===== src/rtl/q_alu_pkg.sv =====
// Shared definitions for the quaternary ALU operand-entry path:
// opcode encodings, digit radix, packed operand width and entry states.
package q_alu_pkg;

  localparam int Q_BASE   = 4;
  localparam int Q_PACK_W = 7;

  localparam logic [3:0] OP_ADD = 4'd0;
  localparam logic [3:0] OP_SUB = 4'd1;
  localparam logic [3:0] OP_SHL = 4'd2;
  localparam logic [3:0] OP_SHR = 4'd3;
  localparam logic [3:0] OP_GT  = 4'd4;

  typedef enum logic [2:0] {
    A_HI,
    A_LO,
    OP,
    B_HI,
    B_LO,
    ISSUE
  } entry_state_e;

  // Shifts take a single operand; everything else needs B as well.
  function automatic logic is_unary(input logic [3:0] op);
    return (op == OP_SHL) || (op == OP_SHR);
  endfunction

endpackage


===== src/rtl/q_digit_pack.sv =====
// Combinational packer: two base-BASE digits into tens*10 + ones,
// with a flag that both digits are within the radix.
module q_digit_pack
  import q_alu_pkg::*;
#(
  parameter int BASE  = Q_BASE,
  parameter int OUT_W = Q_PACK_W
) (
  input  logic [3:0]       i_hi,
  input  logic [3:0]       i_lo,
  output logic [OUT_W-1:0] o_packed,
  output logic             o_legal
);

  localparam logic [3:0]       LP_BASE = 4'(BASE);
  localparam logic [OUT_W-1:0] LP_TEN  = OUT_W'(10);

  logic [OUT_W-1:0] w_hi_ext;
  logic [OUT_W-1:0] w_lo_ext;

  assign w_hi_ext = OUT_W'(i_hi);
  assign w_lo_ext = OUT_W'(i_lo);
  assign o_packed = (w_hi_ext * LP_TEN) + w_lo_ext;
  assign o_legal  = (i_hi < LP_BASE) && (i_lo < LP_BASE);

endmodule


===== src/rtl/q_operand_entry.sv =====
// Operand-entry stage: collects A digits, opcode and (for binary ops) B
// digits, then holds one packed transaction under a valid/ack handshake.
module q_operand_entry
  import q_alu_pkg::*;
#(
  parameter int BASE   = Q_BASE,
  parameter int MAX_OP = 4,
  parameter int OUT_W  = Q_PACK_W
) (
  input  logic             clk,
  input  logic             rst_n,
  input  logic             clear,
  input  logic [3:0]       digit_in,
  input  logic             digit_valid,
  input  logic [3:0]       op_in,
  input  logic             op_valid,
  output logic             busy,
  output logic             err,
  output logic [OUT_W-1:0] A,
  output logic [OUT_W-1:0] B,
  output logic [3:0]       ALU_Sel,
  output logic             out_valid,
  input  logic             out_ack
);

  localparam logic [3:0] LP_BASE   = 4'(BASE);
  localparam logic [3:0] LP_MAX_OP = 4'(MAX_OP);

  entry_state_e r_state;
  entry_state_e w_state_nxt;

  logic [3:0]       r_a_hi, r_a_lo, r_b_hi, r_b_lo;
  logic [3:0]       r_op;
  logic             r_err;
  logic [OUT_W-1:0] r_a, r_b;
  logic [3:0]       r_alu_sel;

  logic             w_digit_state;
  logic             w_digit_ok;
  logic             w_op_ok;
  logic             w_accept_digit;
  logic             w_accept_op;
  logic             w_reject;
  logic             w_issue_load;
  logic             w_issue_unary;
  logic [3:0]       w_issue_op;
  logic [3:0]       w_b_lo_src;
  logic [OUT_W-1:0] w_a_packed, w_b_packed;
  logic             w_a_legal, w_b_legal;

  assign w_digit_state = (r_state == A_HI) || (r_state == A_LO) ||
                         (r_state == B_HI) || (r_state == B_LO);
  assign w_digit_ok    = digit_valid && (digit_in < LP_BASE);
  assign w_op_ok       = op_valid && (op_in <= LP_MAX_OP);

  // B_LO's digit is packed on the same edge that captures it, so bypass it.
  assign w_b_lo_src = (r_state == B_LO) ? digit_in : r_b_lo;

  q_digit_pack #(.BASE(BASE), .OUT_W(OUT_W)) u_pack_a (
    .i_hi     (r_a_hi),
    .i_lo     (r_a_lo),
    .o_packed (w_a_packed),
    .o_legal  (w_a_legal)
  );

  q_digit_pack #(.BASE(BASE), .OUT_W(OUT_W)) u_pack_b (
    .i_hi     (r_b_hi),
    .i_lo     (w_b_lo_src),
    .o_packed (w_b_packed),
    .o_legal  (w_b_legal)
  );

  // NOTE: every output of this block gets a default first so no path leaves
  // a signal unassigned, which would otherwise infer a latch.
  always_comb begin
    w_state_nxt    = r_state;
    w_accept_digit = 1'b0;
    w_accept_op    = 1'b0;
    w_reject       = 1'b0;
    w_issue_load   = 1'b0;
    w_issue_unary  = 1'b0;
    w_issue_op     = r_op;

    if (w_digit_state) begin
      if (digit_valid) begin
        if (w_digit_ok) w_accept_digit = 1'b1;
        else            w_reject       = 1'b1;
      end else if (op_valid) begin
        w_reject = 1'b1;
      end
    end else if (r_state == OP) begin
      if (op_valid) begin
        if (w_op_ok) w_accept_op = 1'b1;
        else         w_reject    = 1'b1;
      end else if (digit_valid) begin
        w_reject = 1'b1;
      end
    end

    unique case (r_state)
      A_HI: if (w_accept_digit) w_state_nxt = A_LO;
      A_LO: if (w_accept_digit) w_state_nxt = OP;
      OP: begin
        if (w_accept_op) begin
          w_issue_op = op_in;
          if (is_unary(op_in)) begin
            w_issue_unary = 1'b1;
            w_issue_load  = w_a_legal;
            w_state_nxt   = ISSUE;
          end else begin
            w_state_nxt = B_HI;
          end
        end
      end
      B_HI: if (w_accept_digit) w_state_nxt = B_LO;
      B_LO: begin
        if (w_accept_digit) begin
          w_issue_load = w_a_legal && w_b_legal;
          w_state_nxt  = ISSUE;
        end
      end
      ISSUE: if (out_ack) w_state_nxt = A_HI;
      default: w_state_nxt = A_HI;
    endcase
  end

  // NOTE: state and data registers use non-blocking assignments so every
  // register samples pre-edge values regardless of statement order.
  always_ff @(posedge clk or negedge rst_n) begin
    if (!rst_n) begin
      r_state   <= A_HI;
      r_a_hi    <= '0;
      r_a_lo    <= '0;
      r_b_hi    <= '0;
      r_b_lo    <= '0;
      r_op      <= '0;
      r_err     <= 1'b0;
      r_a       <= '0;
      r_b       <= '0;
      r_alu_sel <= '0;
    end else if (clear) begin
      // Abort keeps the last presented A/B/ALU_Sel; only entry state is wiped.
      r_state <= A_HI;
      r_a_hi  <= '0;
      r_a_lo  <= '0;
      r_b_hi  <= '0;
      r_b_lo  <= '0;
      r_op    <= '0;
      r_err   <= 1'b0;
    end else begin
      r_state <= w_state_nxt;
      r_err   <= w_reject;
      if (w_accept_digit) begin
        unique case (r_state)
          A_HI:    r_a_hi <= digit_in;
          A_LO:    r_a_lo <= digit_in;
          B_HI:    r_b_hi <= digit_in;
          B_LO:    r_b_lo <= digit_in;
          default: ;
        endcase
      end
      if (w_accept_op) r_op <= op_in;
      if (w_issue_load) begin
        r_a       <= w_a_packed;
        r_b       <= w_issue_unary ? '0 : w_b_packed;
        r_alu_sel <= w_issue_op;
      end
    end
  end

  assign busy      = (r_state == ISSUE);
  assign out_valid = (r_state == ISSUE);
  assign err       = r_err;
  assign A         = r_a;
  assign B         = r_b;
  assign ALU_Sel   = r_alu_sel;

endmodule


===== config.mk =====
export PLATFORM = ihp-sg13g2
export DESIGN_NAME = q_operand_entry
export DESIGN_NICKNAME = d
export VERILOG_FILES = /design/src/rtl/q_alu_pkg.sv /design/src/rtl/q_digit_pack.sv /design/src/rtl/q_operand_entry.sv
export SDC_FILE = /design/constraint.sdc
export NUM_CORES = 1
export LEC_CHECK = 0
export BUFFER_PORTS_ARGS = -buffer_cell sg13g2_buf_2
export CORE_MARGIN = 18
export CORE_UTILIZATION = 40
export CTS_BUF_LIST = sg13g2_buf_8
export CTS_CLUSTER_SIZE = 6
export DETAILED_ROUTE_END_ITERATION = 8
export PLACE_DENSITY = 0.62
export SYNTH_ARGS = -nofsm -noshare
export SYNTH_HDL_FRONTEND = slang
export SYNTH_HIERARCHICAL = 1
export SYNTH_SLANG_ARGS = --single-unit
export TNS_END_PERCENT = 100

===== constraint.sdc =====
create_clock -name clk -period 2 [get_ports clk]
set_input_delay 0.2 -clock clk [delete_from_list [all_inputs] [get_ports clk]]
set_output_delay 0.2 -clock clk [all_outputs]
set_load 0.02 [all_outputs]

==> results of run 1 <==
==> registers in the layout, summed over array words and instances, names as in the netlist <==
name / count
A: 7
B: 7
ALU_Sel: 4
r_a_hi: 4
r_a_lo: 4
r_b_hi: 4
r_b_lo: 4
r_op: 4
r_state: 3
err: 1
==> synthesized netlist by cell type, types with 8 or more instances <==
cell type	count	area share
nor2b_1	14	0.027
o21ai_1	28	0.054
dfrbpq_1	42	0.43
nand3_1	8	0.015
mux2_1	22	0.084
inv_1	18	0.021
nor3_1	9	0.017
nor2_1	16	0.024
xnor2_1	12	0.037
a21oi_1	21	0.040
buf_1	9	0.014
and2_1	18	0.034
nand2_1	17	0.026
==> per-layer routing <==
metal | share of wire | vias up | GRT usage
Metal5 | 0 | - | 0
Metal2 | 0.50 | 935 | 0.132
Metal4 | 0.023 | 0 | 0
Metal1 | - | 1143 | -
Metal3 | 0.47 | 36 | 0.0906
==> power groups by stage <==
stage | Clock (uW) | Sequential, uW | Combinational (uW)
4_1_cts | 581 | 1150 | 88.3
5_1_grt | 623 | 1150 | 99.1
3_3_place_gp | 0 | 1160 | 87.6
6_report | 567 | 1150 | 88.3
3_5_place_dp | 0 | 1160 | 87.7
2_1_floorplan | 0 | 1160 | 48.9
==> repair_timing <==
item                                    in CTS  in global routing
hold endpoints to repair                     0                  0
endpoints found under the setup margin       0                  2
setup buffers                                0                  2
==> through the flow <==
stage           util  hold slack, ns  cells  setup WS, ns
2_1_floorplan      -           0.275    288         0.317
4_1_cts        0.452           0.190    348         0.173
3_3_place_gp   0.431           0.305    333         0.236
3_5_place_dp   0.431           0.307    333         0.192
5_1_grt        0.454           0.187    350       0.00455
6_report       0.454           0.194    350         0.183
==> area by class of cell <==
class / count / share of cell area
inverters: 18 / 0.0188
clock inverters: 6 / 0.00627
flip-flops and latches: 42 / 0.395
clock buffers: 9 / 0.0408
repair buffers: 65 / 0.103
multi-input cells: 210 / 0.436
==> worst min path at each step <==
| stage | start | endpoint | slack, ns | cells past startpoint |
|---|---|---|---|---|
| floorplan | r_a_hi[2] | r_a_hi[2] | 0.28 | 1 |
| global placement | r_b_lo[1] | r_b_lo[1] | 0.30 | 2 |
| detailed placement | r_a_hi[2] | r_a_hi[2] | 0.31 | 1 |
| CTS | clear | r_state[2] | 0.19 | 2 |
| global route | clear | r_state[2] | 0.19 | 2 |
| finish | clear | r_state[2] | 0.19 | 2 |
==> cells by family after synthesis <==
family	Yosys count
flops	42
buf+inv	36
mux	22
xor+xnor	18
simple gates	111
compound gates	59
==> worst max-delay path: cells and delay by family (launching register included) <==
family	cells	cell delay (ns)
AO/OA/AOI/OAI	2	0.34
buffers and inverters	1	0.20
flip-flops	1	0.21
multiplexers	1	0.16
AND/OR/NAND/NOR	5	0.78
==> summary.md, run 1 <==
| Metric | Value |
|---|---|
| Unrepaired setup endpoints after global routing | `no` |
| Vias per std cell | `6.04` |
| Iteration-0 DRC Markers | `132` |
| Multi-input logic area | `2270 um2` |
| Most common cell after layout, fill and taps aside | `dfrbpq_1` |
| Wirelength per Cell | `22.5 um` |
| Bufs on Longest Clock Path | `2` |
| Die area | `21000 um2` |
| Initial core utilization | `0.413` |
| Setup crit end kind | `flip-flop` |
| CTS tree | `done` |
| Fin area | `5210 um2` |
| Tot Pwr | `1810 uW` |
| Sequential share of power | `0.637` |
| Multiplexer area fraction after synthesis | `0.0841` |
| Area after DPL | `4950 um2` |
| CP arrival | `1.87 ns` |
| Synth Area per Inst | `16.5 um2` |
| Simple-Gate Fraction of Synth Area | `0.221` |
| Total nets after synthesis | `302` |
| CP required | `2.06 ns` |
| Crit share post-route | `0.908` |
| Synth Flop Type | `dfrbpq_1` |
| Switching share of power | `0.158` |
| Status | `finished, final reports clean` |
| Core Rows | `28` |
| Total CTS buffers | `9` |
| Cell Chain, Critical Path | `or2_1 -> o21ai_1 -> nand2_1 -> nor4_1 -> nand2_1 -> nor4_2 -> o21ai_1 -> buf_1 -> mux2_1` |
| Ant. Diodes | `0` |
| H-tree level count | `3` |
| First-pass GRT wire length | `13.1 mm` |
| R2R Setup Slk | `0.18 ns` |
| Fillcell total | `694` |
| Crit-path slowest cell | `nor4_1` |
| Post-CTS Hold Buffers | `0` |
| IO buf count | `34` |
| Register area share after synthesis | `0.434` |
| Die H | `145 um` |
| Clock power frac | `0.314` |
| Clk Tree Root Cell | `buf_8` |
| FF+latch area | `2060 um2` |
| WL Metal2 | `3.96 mm` |
| Worst slew pin tran | `0.440 ns` |
| CTS Sinks | `42` |
| Maximum vdd drop | `3780 uV` |
| # Taps | `0` |
| Die W | `145 um` |
| Tmin final | `1.82 ns` |
| Placer Congestion | `0.493` |
| Slowest Stage Delay on Critical Path | `0.22 ns` |
| Max-cap viol count | `0` |
| XOR/XNOR Fraction of Synth Area | `0.0550` |
| Fraction of layout instances using a drive strength above 1 | `0.137` |
| Clk_skew | `0.00294 ns` |
| Area of the core | `11500 um2` |
| Compound-Gate Fraction of Synth Area | `0.119` |
| Worst slew margin relative to its limit | `0.825` |
| Final #Nets | `360` |
| Synthesized area | `4750 um2` |
| Final setup violation count | `0` |
| Fmax | `550 MHz` |
| Total I/O pin count | `35` |
| Startpoint Class | `flip-flop` |
| Post-DP HPWL | `6.06 mm` |
| CP max FO | `6` |
| Worst r2r path cells | `9` |
| Metal3 wire len | `3.73 mm` |
| Post-Syn Instances | `288` |
| Number of global-route vias before repair | `2180` |
| Final hold violations | `0` |
| Antenna viol nets, final | `0` |
| Routed wire length | `7.87 mm` |
| NetSw | `285 uW` |
| Post-CTS Resized | `0` |
| Most frequent cells in the layout | `42 x dfrbpq_1, 35 x buf_2, 30 x buf_1, 28 x o21ai_1, 24 x inv_1` |
| Routed length on Metal4 | `180 um` |
| GRT overflow | `0` |
| Setup TNS | `0 ns` |
| Largest net degree at the start of global routing | `9` |
| Pins over their fanout limit | `0` |
| Slew Viols, Final | `0` |
| DRC violations left | `0` |
| Library cells used by synthesis | `31` |
| First-pass DRT Iterations | `5` |
| Critical path class | `flip-flop to flip-flop` |
| Syn-to-layout area delta | `9.71%` |
| CP endpoint | `B[5]` |
| All-Layer GR Usage | `0.0545` |
| Vias | `2114` |
| Reg-to-reg startpoint | `r_state[0]` |
| Initial antenna violation count | `0` |
| Largest family of logic cells by synthesized area | `simple AND/OR/NAND/NOR gates` |
| Crit. Startpoint | `r_state[0]` |
| P per Cell Area | `347 nW/um2` |
| Critical R2R Capture | `B[5]` |
| #FFs+latches synth | `42` |
| CTS clk-pin slew, worst paths | `0.03 ns` |
| Clock latency on the worst-skew pair | `0.17 ns` |
| Leak | `0.419 uW` |
| Pint | `1520 uW` |
| Combinational Power Share | `0.049` |
| Synth Warn # | `5` |
| Hold Crit Class | `primary input to flip-flop` |
Note: power is estimated with default switching activity, not from simulation.
==> inputs of run 2 (changes only) <==
Settings changed: REMOVE_ABC_BUFFERS set to 1.
==> run 2 against run 1 <==
Combinational power is 2% lower. Worst setup slack better by 0.058 ns. Final cell count is 1.4% lower. Sequential share of layout area is 0.28 points higher. Cell area is 0.70% lower. Clock power is 0.9% lower. Sequential cell count stayed put. First-iteration DRC count is 24% higher. Register-to-register slack better by 0.06 ns. Critical path depth stayed put. Highest routed layer unchanged.
==> summary.md, run 2 (same netlist as run 1, synthesis figures left out) <==
| Metric | Value |
|---|---|
| Crit share post-route | `0.879` |
| First-pass GRT wire length | `12.5 mm` |
| Final setup violation count | `0` |
| Antenna viol nets, final | `0` |
| Crit. Startpoint | `r_state[0]` |
| Largest net degree at the start of global routing | `9` |
| Post-DP HPWL | `5.92 mm` |
| Die W | `145 um` |
| Critical path class | `flip-flop to flip-flop` |
| Worst slew margin relative to its limit | `0.835` |
| Util after Layout | `0.450` |
| Critical R2R Capture | `B[3]` |
| Clk_skew | `0.00238 ns` |
| Final hold violations | `0` |
| Total I/O pin count | `35` |
| Ant. Diodes | `0` |
| Routed wire length | `7.72 mm` |
| Initial core utilization | `0.413` |
| CP endpoint | `B[3]` |
| Maximum vdd drop | `3670 uV` |
| CTS clk-pin slew, worst paths | `0.03 ns` |
| DRC violations left | `0` |
| Vias per std cell | `5.95` |
| Iteration-0 DRC Markers | `164` |
| R2R Setup Slk | `0.24 ns` |
| IO buf count | `34` |
| P per Cell Area | `348 nW/um2` |
| Pins over their fanout limit | `0` |
| Fmax | `569 MHz` |
| Die H | `145 um` |
| CP max FO | `7` |
| Worst slew pin tran | `0.415 ns` |
| Vias | `2054` |
| Fraction of layout instances using a drive strength above 1 | `0.139` |
| Setup crit end kind | `flip-flop` |
| Leak | `0.417 uW` |
| Number of global-route vias before repair | `2105` |
| Total CTS buffers | `9` |
| GRT overflow | `0` |
| CP arrival | `1.81 ns` |
| Max-cap viol count | `0` |
| Post-CTS Resized | `0` |
| Startpoint Class | `flip-flop` |
| Tot Pwr | `1800 uW` |
| Hold Crit Class | `primary input to flip-flop` |
| First-pass DRT Iterations | `4` |
| Die area | `21000 um2` |
| All-Layer GR Usage | `0.0522` |
| H-tree level count | `3` |
| Status | `finished, final reports clean` |
| Final #Nets | `355` |
| Bufs on Longest Clock Path | `2` |
| CTS tree | `done` |
| Core Rows | `28` |
| Reg-to-reg startpoint | `r_state[0]` |
| Slew Viols, Final | `0` |
| Area of the core | `11500 um2` |
| CTS Sinks | `42` |
| Tmin final | `1.76 ns` |
| Placer Congestion | `0.501` |
| Clk Tree Root Cell | `buf_8` |
| # Taps | `0` |
| Most common cell after layout, fill and taps aside | `dfrbpq_1` |
| Unrepaired setup endpoints after global routing | `no` |
| Initial antenna violation count | `0` |
| CP required | `2.05 ns` |
| Clock latency on the worst-skew pair | `0.17 ns` |
| Wirelength per Cell | `22.4 um` |
| Syn-to-layout area delta | `8.94%` |
| Worst r2r path cells | `9` |
| Most frequent cells in the layout | `42 x dfrbpq_1, 35 x buf_2, 28 x o21ai_1, 25 x buf_1, 24 x inv_1` |
| Setup TNS | `0 ns` |
## run 2: changes by cell type in the layout (fill, tap and decap cells not counted), sizes merged
cell,delta
buf,-5
## run 2: worst min path at each step
| stage | from | endpoint | slack, ns | cells after the start |
|---|---|---|---|---|
| global placement | r_a_hi[2] | r_a_hi[2] | 0.27 | 1 |
| finish | clear | r_b_hi[0] | 0.19 | 2 |
| detailed placement | r_a_hi[2] | r_a_hi[2] | 0.28 | 1 |
| global route | clear | r_b_hi[0] | 0.18 | 2 |
| CTS | clear | r_b_hi[0] | 0.18 | 2 |
| floorplan | clear | r_b_hi[0] | 0.25 | 1 |
## run 2: final cells by class
type / instances / area, um2
fillers: 707 / 6310
multi-input cells: 210 / 2270
flip-flops and latches: 42 / 2060
repair buffers: 60 / 499
clock buffers: 9 / 212
inverters: 18 / 98.0
clock inverters: 6 / 32.7
## run 2: through the flow
stage	instance area, um2	cells	hold slack [ns]	worst slack [ns]
detailed placement	4910	328	0.278	0.173
global placement	4910	328	0.275	0.226
CTS	5150	343	0.178	0.154
floorplan	4430	270	0.253	0.0706
finish	5170	345	0.189	0.241
global route	5170	345	0.178	0.0684
## run 2: per-layer routing
| layer | track usage | vias up | wire (um) |
|---|---|---|---|
| Metal5 | 0 | - | 0 |
| Metal3 | 0.0845 | 23 | 3580 |
| Metal1 | - | 1137 | - |
| Metal2 | 0.130 | 894 | 4050 |
| Metal4 | 0 | 0 | 91 |
## run 2: power breakdown
part           internal (uW)  total [uW]  switching [uW]
Clock                    339         562             222
Combinational           32.9        86.6            53.7
Sequential              1150        1150            3.08
Total                   1520        1800             279
## run 2: worst max-delay path, cell delays in order (launching register included)
cell      delay, ns
dfrbpq_1       0.19
or2_1          0.17
o21ai_1        0.13
nand2_1        0.17
nor4_1         0.18
nand2_1        0.11
nor4_2         0.10
o21ai_1        0.22
buf_1          0.21
mux2_1         0.16
## run 2: repair_timing
action                                  CTS  global route
hold buffers                              0             0
setup buffers                             0             2
endpoints found under the setup margin    0             2
==> inputs of run 3 (changes only) <==
Settings changed: ABC_CLOCK_PERIOD_IN_PS set to 2000, CAP_MARGIN set to 30, CORE_ASPECT_RATIO set to 0.8.
==> run 3 against run 2 <==
Sequential cell count unchanged. Sequential power about the same. Final cell count decreased by 0.87%. Non-clock buffer count down 3. Clock power up 0.9%. Critical endpoint is now B[6]. Fmax down 2.6%. Combinational power decreased by 0.7%.
==> summary.md, run 3 (same netlist as run 1, synthesis figures left out) <==
| Metric | Value |
|---|---|
| FF+latch area | `2060 um2` |
| Iteration-0 DRC Markers | `90` |
| CTS tree | `done` |
| Core Rows | `25` |
| Final #Nets | `352` |
| Number of stages on the worst hold path | `2` |
| Initial antenna violation count | `0` |
| Placer Congestion | `0.496` |
| Worst slew pin tran | `0.432 ns` |
| CP max FO | `7` |
| Routed wire length | `7.99 mm` |
| Post-CTS Hold Buffers | `0` |
| Total CTS buffers | `9` |
| Crit share post-route | `0.903` |
| Fmax | `554 MHz` |
| Tmin final | `1.81 ns` |
| Maximum vdd drop | `4380 uV` |
| Hold slack | `0.208 ns` |
| Final setup violation count | `0` |
| Ant. Diodes | `0` |
| Fraction of layout instances using a drive strength above 1 | `0.140` |
| Max-cap viol count | `0` |
| Die W | `158 um` |
| CP required | `2.06 ns` |
| Slowest Stage Delay on Critical Path | `0.35 ns` |
| Worst slew margin relative to its limit | `0.828` |
| Worst r2r path cells | `10` |
| Clk Tree Root Cell | `buf_8` |
| First-pass GRT wire length | `12.8 mm` |
| Largest net degree at the start of global routing | `9` |
| Most common cell after layout, fill and taps aside | `dfrbpq_1` |
| Post-DP HPWL | `6.18 mm` |
| Post-CTS Resized | `0` |
| Final hold violations | `0` |
| Setup Fix Bufs, Post-CTS | `0` |
| Bufs on Longest Clock Path | `2` |
| Leak | `0.417 uW` |
| Critical R2R Capture | `B[6]` |
| Unrepaired setup endpoints after global routing | `no` |
| Hold path start | `clear` |
| Setup crit end kind | `flip-flop` |
| Vias | `2075` |
| R2R Setup Slk | `0.19 ns` |
| Multi-input logic area | `2270 um2` |
| CTS clk-pin slew, worst paths | `0.03 ns` |
| # Taps | `0` |
| Die area | `21100 um2` |
| Pins over their fanout limit | `0` |
| DRC violations left | `0` |
| Clock latency on the worst-skew pair | `0.17 ns` |
| Area of the core | `11500 um2` |
| Routed length on Metal4 | `138 um` |
| Reg-to-reg startpoint | `r_state[0]` |
| WHS Endpoint | `r_state[2]` |
| Initial core utilization | `0.414` |
| Slew Viols, Final | `0` |
| Clk_skew | `0.00459 ns` |
| Fillcell total | `709` |
| Syn-to-layout area delta | `8.60%` |
| H-tree level count | `3` |
| Total I/O pin count | `35` |
| All-Layer GR Usage | `0.0531` |
| P per Cell Area | `350 nW/um2` |
| Critical path class | `flip-flop to flip-flop` |
| Metal3 wire len | `4.02 mm` |
| Hold Crit Class | `primary input to flip-flop` |
| CTS Sinks | `42` |
| First-pass DRT Iterations | `4` |
| Most frequent cells in the layout | `42 x dfrbpq_1, 34 x buf_2, 28 x o21ai_1, 24 x inv_1` |
| Die H | `133 um` |
| Wirelength per Cell | `23.4 um` |
| GRT overflow | `0` |
| Number of global-route vias before repair | `2180` |
| Vias per std cell | `6.07` |
| CP most frequent cell | `nand2_1` |
| Startpoint Class | `flip-flop` |
| IO buf count | `34` |
| Cell Chain, Critical Path | `nor2_1 -> nand3_1 -> nand2_1 -> nand2_1 -> a221oi_1 -> nor3_1 -> o21ai_1 -> a21o_1 -> nor2b_1 -> mux2_1` |
| CP arrival | `1.86 ns` |
| Crit-path slowest cell | `a221oi_1` |
| WL Metal2 | `3.83 mm` |
| Setup TNS | `0 ns` |
| Antenna viol nets, final | `0` |
| Status | `finished, final reports clean` |
-- run 3: routing by layer --
| metal | track usage | share of wire | up-vias |
|---|---|---|---|
| Metal2 | 0.117 | 0.48 | 925 |
| Metal3 | 0.0972 | 0.50 | 27 |
| Metal4 | 0 | 0.017 | 2 |
| Metal5 | 0 | 0.00013 | - |
| Metal1 | - | - | 1121 |
-- run 3: critical path, delay by kind of cell, from the launching register on --
kind / cells / cell delay [ns]
flip-flops: 1 / 0.20
AND/OR/NAND/NOR: 6 / 0.81
multiplexers: 1 / 0.10
AO/OA/AOI/OAI: 3 / 0.58
-- run 3: metrics by stage --
| stage | std cells | setup slack, ns | utilization | total power [uW] | area, um2 |
|---|---|---|---|---|---|
| final | 342 | 0.194 | 0.449 | 1800 | 5150 |
| after global routing | 342 | 0.000905 | 0.449 | 1860 | 5150 |
| after global placement | 327 | 0.258 | 0.428 | 1250 | 4910 |
| after detailed placement | 327 | 0.208 | 0.428 | 1250 | 4910 |
| after CTS | 342 | 0.198 | 0.449 | 1820 | 5150 |
| after floorplan | 270 | 0.0706 | - | 1200 | 4430 |
-- run 3: worst max-delay path by stage --
stage / startpoint / to / slack [ns] / cells past startpoint
3_5_place_dp: r_state[0] / B[6] / 0.21 / 10
3_3_place_gp: r_state[0] / B[6] / 0.26 / 10
6_report: r_state[0] / B[6] / 0.19 / 10
2_1_floorplan: r_state[0] / ALU_Sel[0] / 0.07 / 8
4_1_cts: r_state[0] / B[6] / 0.20 / 10
5_1_grt: r_state[0] / B[5] / 0.0009 / 9
-- run 3: cell type report --
class	instances	area share
Inverter	18	0.0190
Clock inverter	6	0.00634
Sequential cell	42	0.399
Timing Repair Buffer	57	0.0936
Clock buffer	9	0.0412
Multi-Input combinational cell	210	0.441
-- run 3: report_power, final --
group | total [uW] | internal (uW) | switching (uW)
clock network | 567 | 340 | 227
logic | 86.0 | 33.1 | 52.9
registers | 1150 | 1150 | 4.06
total | 1800 | 1520 | 284
